File: src/rtl/flit_mux2_pkg.sv
// flit_mux2_pkg: shared widths, flit type codes, level names and the
// internal flit bundle used by the two-input flit multiplexer.
package flit_mux2_pkg;

    // Datapath widths
    localparam int DATA_W = 66;   // flit width, top TYPE_W bits are the type
    localparam int VCH_W  = 2;    // virtual-channel id width
    localparam int SEL_W  = 5;    // router port-select width, only [1:0] decoded
    localparam int TYPE_W = 2;
    localparam int NUM_IN = 2;    // inputs handled by this mux

    // Flit type codes carried in data[DATA_W-1 -: TYPE_W]; passed through untouched
    typedef enum logic [TYPE_W-1:0] {
        TYPE_NONE = 2'b00,
        TYPE_HEAD = 2'b01,
        TYPE_DATA = 2'b10,
        TYPE_TAIL = 2'b11
    } flit_type_e;

    // Level names
    localparam logic High     = 1'b1;
    localparam logic Low      = 1'b0;
    localparam logic Enable   = 1'b1;
    localparam logic Disable  = 1'b0;
    localparam logic Enable_  = 1'b0;   // active-low enable asserted
    localparam logic Disable_ = 1'b1;   // active-low enable deasserted

    // One input's flit as seen by the mux
    typedef struct packed {
        logic             vld;
        logic [VCH_W-1:0] vch;
        logic [DATA_W-1:0] data;
    } flit_t;

endpackage

File: src/rtl/flit_sel_dec.sv
// flit_sel_dec: one-hot port select to grant, lowest input wins when
// several select bits are set.
module flit_sel_dec
    import flit_mux2_pkg::*;
(
    input  logic [NUM_IN-1:0] sel_lo,
    output logic [NUM_IN-1:0] gnt
);

    genvar i;
    generate
        for (i = 0; i < NUM_IN; i++) begin : g_gnt
            if (i == 0) begin : g_first
                assign gnt[i] = sel_lo[0];
            end else begin : g_rest
                // masked by any lower-numbered request
                assign gnt[i] = sel_lo[i] & ~(|sel_lo[i-1:0]);
            end
        end
    endgenerate

endmodule

File: src/rtl/flit_mux2.sv
// flit_mux2: two-input flit multiplexer with a registered output.
// ovalid follows the selected input's valid every cycle; odata/ovch are
// clock-enabled by that valid so an idle output does not toggle.
// Optional build macro MUX_SEL_CHECK_EN adds a sticky sel_err output.
module flit_mux2
    import flit_mux2_pkg::*;
(
    input  logic              clk,
    input  logic              rst_,
    input  logic [DATA_W-1:0] idata_0,
    input  logic              ivalid_0,
    input  logic [VCH_W-1:0]  ivch_0,
    input  logic [DATA_W-1:0] idata_1,
    input  logic              ivalid_1,
    input  logic [VCH_W-1:0]  ivch_1,
    input  logic [SEL_W-1:0]  sel,
    output logic [DATA_W-1:0] odata,
    output logic              ovalid,
    output logic [VCH_W-1:0]  ovch
`ifdef MUX_SEL_CHECK_EN
    ,
    output logic              sel_err
`endif
);

    localparam int STAGES = 1;

    flit_t [NUM_IN-1:0] in_flit;
    flit_t [NUM_IN-1:0] lane_flit;
    flit_t              sel_flit;
    logic  [NUM_IN-1:0] gnt;
    logic  [STAGES-1:0] vld_pipe;

    assign in_flit[0] = {ivalid_0, ivch_0, idata_0};
    assign in_flit[1] = {ivalid_1, ivch_1, idata_1};

    flit_sel_dec u_dec (
        .sel_lo (sel[NUM_IN-1:0]),
        .gnt    (gnt)
    );

    // Grant is one-hot or zero, so an AND-OR mux is enough
    genvar i;
    generate
        for (i = 0; i < NUM_IN; i++) begin : g_lane
            assign lane_flit[i] = gnt[i] ? in_flit[i] : '0;
        end
    endgenerate

    // Collapse the gated lanes into the selected flit
    always_comb begin
        sel_flit = '0;
        for (int l = 0; l < NUM_IN; l++) begin
            sel_flit = flit_t'(sel_flit | lane_flit[l]);
        end
    end

    // Valid pipeline: clears on reset, always loads (zero when nothing selected)
    always_ff @(posedge clk or negedge rst_) begin
        if (!rst_) begin
            vld_pipe <= '0;
        end else begin
            vld_pipe[0] <= sel_flit.vld;
            for (int s = 1; s < STAGES; s++) begin
                vld_pipe[s] <= vld_pipe[s-1];
            end
        end
    end

    assign ovalid = vld_pipe[STAGES-1];

    // Payload register: only loads on a valid selected flit, holds otherwise
    always_ff @(posedge clk or negedge rst_) begin
        if (!rst_) begin
            odata <= '0;
            ovch  <= '0;
        end else if (sel_flit.vld == Enable) begin
            odata <= sel_flit.data;
            ovch  <= sel_flit.vch;
        end
    end

`ifdef MUX_SEL_CHECK_EN
    logic sel_bad;

    // Both decoded bits set, or an out-of-range port requested while traffic is live
    assign sel_bad = (&sel[NUM_IN-1:0]) |
                     ((|sel[SEL_W-1:NUM_IN]) & (ivalid_0 | ivalid_1));

    // Sticky error flag, cleared only by reset
    always_ff @(posedge clk or negedge rst_) begin
        if (!rst_) begin
            sel_err <= Low;
        end else if (sel_bad) begin
            sel_err <= High;
        end
    end
`else
    // Upper select bits belong to other router ports and are not decoded here
    logic sel_hi_unused;
    assign sel_hi_unused = |sel[SEL_W-1:NUM_IN];
`endif

endmodule

File: config.mk
export PLATFORM = ihp-sg13g2
export DESIGN_NAME = flit_mux2
export DESIGN_NICKNAME = d
export VERILOG_FILES = /design/src/rtl/flit_mux2_pkg.sv /design/src/rtl/flit_sel_dec.sv /design/src/rtl/flit_mux2.sv
export SDC_FILE = /design/constraint.sdc
export NUM_CORES = 1
export LEC_CHECK = 0
export ABC_AREA = 1
export BUFFER_PORTS_ARGS = -buffer_cell sg13g2_buf_4
export CAP_MARGIN = 30
export CORE_MARGIN = 20
export CORE_UTILIZATION = 48
export CTS_CLUSTER_DIAMETER = 60
export DETAILED_ROUTE_END_ITERATION = 8
export PLACE_DENSITY = 0.79
export SYNTH_ARGS = -nofsm -noshare
export SYNTH_HDL_FRONTEND = slang
export SYNTH_SLANG_ARGS = --single-unit
File: constraint.sdc
create_clock -name clk -period 1 [get_ports clk]
set_input_delay 0.2 -clock clk [delete_from_list [all_inputs] [get_ports clk]]
set_output_delay 0.2 -clock clk [all_outputs]
set_load 0.005 [all_outputs]
==> impl_metrics.env, run 1 <==
export IMPL_crit_arrival_ns=0.63
export IMPL_yosysWarnings=1
export IMPL_fin_crit_sh_pct=83.4
export IMPL_syn_area_per_cell_um2=13.4
export IMPL_final_cells=809
export IMPL_p_comb_share_pct=18.6
export IMPL_ff_latch_area_um2=3380
export IMPL_status="finished, violations left"
export IMPL_cp_top_family="flip-flops"
export IMPL_critPathKind="flop to output pin"
export IMPL_synth_net_count=673
export IMPL_hold_violations=0
export IMPL_grt_pass1_wl_mm=31.7
export IMPL_dieArea_um2=26100
export IMPL_rsz0062_at_grt="false"
export IMPL_track_usage_pct=10.8
export IMPL_cp_max_fo=2
export IMPL_ios=214
export IMPL_synth_top_area_share_pct=47.6
export IMPL_drive_gt1_share_pct=32.0
export IMPL_cts_resized=0
export IMPL_drt_total_wl_mm=20.7
export IMPL_critPathLaunch="odata[8]"
export IMPL_diodes=0
export IMPL_drv_fanout=1
export IMPL_area_growth_pct=55.0
export IMPL_yosysSeqAreaShare_pct=47.6
export IMPL_clkPwrFrac_pct=25.9
export IMPL_wl_metal2_mm=10.0
export IMPL_fp_dieW_um=162
export IMPL_ys_dominant_reg_cell="dfrbpq_1"
export IMPL_power_density_nw_per_um2=710
export IMPL_grt_pass1_vias=4521
export IMPL_clk_path_buf_depth=2
export IMPL_drtAntennaViolNets=0
export IMPL_hold_buffers=0
export IMPL_htreeDepth=4
export IMPL_ys_ff_latch=69
export IMPL_taps=0
export IMPL_vias_per_cell=5.41
export IMPL_post_route_min_period_ns=0.834
export IMPL_worst_pin_slew_ns=0.244
export IMPL_finish_net_count=945
export IMPL_clock_sinks=69
export IMPL_drv_cap=0
export IMPL_r2r_start="odata[3]"
export IMPL_synthCells=528
export IMPL_netlist_area_um2=7100
export IMPL_avgRoutedWirePerCell_um=25.5
export IMPL_slowest_delay_ns=0.20
export IMPL_path_cells="buf_4"
export IMPL_p_seq_share_pct=55.4
export IMPL_multi_input_area_um2=3240
export IMPL_cts_tree="built"
export IMPL_hp_class="input port to async pin"
export IMPL_fillers=622
export IMPL_cts_inserted_buffers=17
export IMPL_vias=4380
export IMPL_synth_most_common_cell="nand2_1"
export IMPL_post_dp_hpwl_mm=17.5
export IMPL_ctsRootBufferMaster="buf_4"
export IMPL_setup_worst_path_start_class="flop"
export IMPL_drtPass1Iterations=4
export IMPL_netlist_top_cells_area="dfrbpq_1 48%, nand2_1 28%, nand3_1 18%"
export IMPL_post_cts_setup_buffers=0
export IMPL_dr_wl_metal3_mm=10.2
export IMPL_reg2regPathDepth=2
export IMPL_ir_drop_mv=18.9
export IMPL_grt_max_degree=17
export IMPL_finalMaxSlewViolations=0
export IMPL_path_buf_inv=1
export IMPL_synthDistinctLibCells=9
export IMPL_leakage_nw=306
export IMPL_overflow=0
export IMPL_slew_headroom_pct=90.3
export IMPL_drc=0
export IMPL_metal4WireLength_um=445
export IMPL_crit_end="odata[8]"
export IMPL_p_int_mw=6.30
export IMPL_worstReg2RegEnd="odata[3]"
export IMPL_placementRows=31
export IMPL_clkTransAtPathRegs_ns=0.03
export IMPL_antenna_found_initial=0
export IMPL_start_util_pct=49.9
export IMPL_p_sw_mw=1.52
export IMPL_dp_cells=781
export IMPL_core_um2=14200
export IMPL_synth_commonest_cells="273 x nand2_1, 137 x nand3_1, 69 x dfrbpq_1"
export IMPL_io_buffers=210
export IMPL_final_util_pct=77.3
export IMPL_clk_latency_ns=0.33
export IMPL_setup_violations=0
export IMPL_fmax_mhz=1200
export IMPL_critPathSlowestCell="dfrbpq_1"
export IMPL_endpoint_kind="output pin"
export IMPL_drt_initial_drc_count=168
export IMPL_gp_congestion=0.609
export IMPL_path_depth=1
export IMPL_swShare_pct=19.4
export IMPL_failed_checks="fanout limit"
export IMPL_r2r_setup_slack_ns=0.51
export IMPL_die_height_um=162
export IMPL_yosysTopAreaCell="dfrbpq_1"
export IMPL_fin_setup_tns_ns=0
export IMPL_cp_required_ns=0.80
export IMPL_finClkSkew_ns=0
==> per-layer routing <==
metal | GRT usage [%] | up-vias | share of wire, %
Metal2 | 25.5 | 1985 | 49
Metal4 | 0 | 0 | 2.2
Metal5 | 0 | - | 0
Metal3 | 18.5 | 87 | 49
Metal1 | - | 2308 | -
==> worst min path at each step <==
stage / endpoint / cells after the start
floorplan: odata[40] / 2
global placement: odata[22] / 2
detailed placement: odata[29] / 2
CTS: odata[1] / 1
global route: odata[1] / 1
finish: odata[1] / 1
==> kinds of logic (layout without fill, tap and decap cells) <==
family / after synthesis / in the layout / share of synthesized area [%]
flip-flops: 69 / 69 / 47.6
buffers and inverters: 48 / 329 / 6.80
AND/OR/NAND/NOR: 411 / 411 / 45.6
==> per-stage QoR <==
stage	total power [mW]	setup WS, ns	cell area, um^2	hold WS [ns]
final	7.82	0.166	11000	0.0823
after global routing	8.12	0.114	11000	0.0469
after floorplan	4.79	0.118	7100	0.283
after global placement	5.78	-0.0440	10600	0.290
after detailed placement	5.83	-0.107	10600	0.292
after CTS	7.86	0.152	11000	0.0683
==> power by group through the flow <==
stage / registers [mW] / logic, mW / clock network, mW
finish: 4.33 / 1.45 / 2.03
global route: 4.36 / 1.58 / 2.18
CTS: 4.34 / 1.47 / 2.06
detailed placement: 4.36 / 1.46 / 0
global placement: 4.35 / 1.43 / 0
floorplan: 4.34 / 0.457 / 0
==> state kept, by name, summed over array words and instances (netlist names) <==
| register | count |
|---|---|
| odata | 66 |
| ovalid | 1 |
| ovch | 2 |
==> cell type report <==
cell class | count | share of cell area (%)
timing repair buffer | 300 | 35.7
sequential | 69 | 30.7
multi-input combinational | 411 | 29.4
clock buffer | 17 | 3.56
clock inverter | 11 | 0.544
inverter | 1 | 0.0989
==> placed cells by master (no fill, tap or decap), drive strengths merged <==
master and count:
inv 12, nand2 274, dfrbpq 69, nand3 137, buf 317
No activity file was read; power rests on OpenSTA's default activity.
==> inputs of run 2 (changes only) <==
ABC_AREA = 0   (was 1)
CORE_UTILIZATION = 45   (was 48)
clock period = 0.9 ns   (was 1 ns; I/O delays follow)
==> impl_metrics.env, run 2 <==
export IMPL_status="finished, violations left"
export IMPL_failed_checks="fanout limit"
export IMPL_post_dp_hpwl_mm=15.3
export IMPL_endpoint_kind="output pin"
export IMPL_io_buffers=210
export IMPL_place_area_um2=9300
export IMPL_synth_most_common_cell="inv_1"
export IMPL_hold_buffers=0
export IMPL_drive_gt1_share_pct=40.5
export IMPL_netlist_top_cells_area="dfrbpq_1 58%, a221oi_1 17%, inv_1 13%"
export IMPL_start_util_pct=47.1
export IMPL_die_height_um=154
export IMPL_ir_drop_mv=7.69
export IMPL_vias_per_cell=5.16
export IMPL_gp_congestion=0.613
export IMPL_synthCells=369
export IMPL_synth_commonest_cells="137 x inv_1, 69 x dfrbpq_1, 68 x a221oi_1, 68 x nor2_1, 11 x buf_2"
export IMPL_cp_required_ns=0.72
export IMPL_core_um2=12500
export IMPL_layout_common_cells="222 x buf_4, 148 x inv_1, 69 x dfrbpq_1, 68 x nor2_1, 68 x a221oi_1"
export IMPL_cts_resized=0
export IMPL_taps=0
export IMPL_grt_pass1_vias=3694
export IMPL_path_buf_inv=1
export IMPL_synth_top_area_share_pct=57.6
export IMPL_leakage_nw=264
export IMPL_setup_violations=0
export IMPL_area_growth_pct=67.4
export IMPL_drtAntennaViolNets=0
export IMPL_rsz0062_at_grt="false"
export IMPL_setup_worst_path_start_class="flop"
export IMPL_htreeDepth=4
export IMPL_finish_net_count=778
export IMPL_grt_pass1_wl_mm=26.7
export IMPL_power_density_nw_per_um2=855
export IMPL_ios=214
export IMPL_r2r_setup_slack_ns=0.36
export IMPL_drt_initial_drc_count=186
export IMPL_ys_dominant_reg_cell="dfrbpq_1"
export IMPL_final_util_pct=78.8
export IMPL_path_cells="buf_4"
export IMPL_hp_class="input port to flop"
export IMPL_hold_violations=0
export IMPL_fmax_mhz=1200
export IMPL_critPathSlowestCell="dfrbpq_1"
export IMPL_cts_inserted_buffers=17
export IMPL_drt_total_wl_mm=18.2
export IMPL_yosysWarnings=1
export IMPL_crit_arrival_ns=0.66
export IMPL_overflow=0
export IMPL_final_cells=642
export IMPL_drv_cap=0
export IMPL_critPathKind="flop to output pin"
export IMPL_largest_register="odata"
export IMPL_drv_fanout=1
export IMPL_synth_net_count=514
export IMPL_fin_ws_ns=0.0638
export IMPL_dpl_worst_slack_ns=-0.195
export IMPL_vias=3311
export IMPL_synthDistinctLibCells=12
export IMPL_grt_max_degree=17
export IMPL_clk_path_buf_depth=2
export IMPL_cp_max_fo=2
export IMPL_avgRoutedWirePerCell_um=28.4
export IMPL_clk_latency_ns=0.33
export IMPL_clock_sinks=69
export IMPL_cp_top_family="flip-flops"
export IMPL_total_power_mw=8.40
export IMPL_drtPass1Iterations=4
export IMPL_post_route_min_period_ns=0.836
export IMPL_yosysSeqAreaShare_pct=57.6
export IMPL_placementRows=29
export IMPL_finClkSkew_ns=0
export IMPL_track_usage_pct=10.4
export IMPL_fin_crit_sh_pct=92.9
export IMPL_post_cts_setup_buffers=0
export IMPL_final_common_cell="buf_4"
export IMPL_slew_headroom_pct=89.9
export IMPL_dp_cells=609
export IMPL_dieArea_um2=23800
export IMPL_slowest_delay_ns=0.21
export IMPL_ctsRootBufferMaster="buf_4"
export IMPL_stdcell_area_um2=9830
export IMPL_netlist_area_um2=5870
export IMPL_diodes=0
export IMPL_ys_ff_latch=69
export IMPL_worst_pin_slew_ns=0.254
export IMPL_finalMaxSlewViolations=0
export IMPL_cts_tree="built"
export IMPL_yosysTopAreaCell="dfrbpq_1"
export IMPL_largest_reg_flops=66
export IMPL_fp_dieW_um=154
export IMPL_antenna_found_initial=0
export IMPL_syn_area_per_cell_um2=15.9
export IMPL_drc=0
export IMPL_clkTransAtPathRegs_ns=0.03
-- run 2: changes by cell type after synthesis, sizes merged --
cell	before	now
nand2	274	2
a22oi	0	1
inv	1	137
a221oi	0	68
nand3	137	0
nor2b	0	1
buf	47	22
nor2	0	69
-- run 2: kinds of logic (layout without fill, tap and decap cells) --
| family | count (synthesis) | count (layout) | synth area share [%] |
|---|---|---|---|
| buffers and inverters | 159 | 432 | 16.4 |
| AO/OA/AOI/OAI | 69 | 69 | 17.0 |
| flip-flops | 69 | 69 | 57.6 |
| AND/OR/NAND/NOR | 72 | 72 | 8.99 |
-- run 2: area by class of cell --
type                       instances  area (um^2)
inverter                         137          746
sequential                        69         3380
fill                             512         2640
clock inverter                    11         59.9
timing repair buffer             267         3730
multi-input combinational        141         1530
clock buffer                      17          392
-- run 2: metrics by stage --
stage | hold WS (ns) | TNS, ns
2_1_floorplan | 0.277 | 0
3_3_place_gp | 0.290 | -0.793
3_5_place_dp | 0.293 | -3.39
4_1_cts | 0.00765 | 0
5_1_grt | -0.00359 | 0
6_report | 0.0167 | 0
-- run 2: metal layers --
metal | GRT usage, % | vias up | wire [um]
Metal2 | 27.0 | 1462 | 9870
Metal5 | 0 | - | 0
Metal3 | 15.6 | 82 | 7680
Metal4 | 0.579 | 0 | 694
Metal1 | - | 1767 | -
-- run 2: worst paths after layout --
path                        startpoint   endpoint  depth (start not counted)
max in group asynchronous         rst_    ovch[0]                          2
min in group asynchronous         rst_  odata[56]                          1
max reg2reg                  odata[17]  odata[17]                          2
min                        idata_1[26]  odata[26]                          3
max                          odata[54]  odata[54]                          1
min reg2reg                  odata[35]  odata[35]                          2
-- run 2: power by group --
group          switching, mW  internal, mW
clock network          0.873          1.38
logic                  0.525         0.935
registers              0.156          4.54
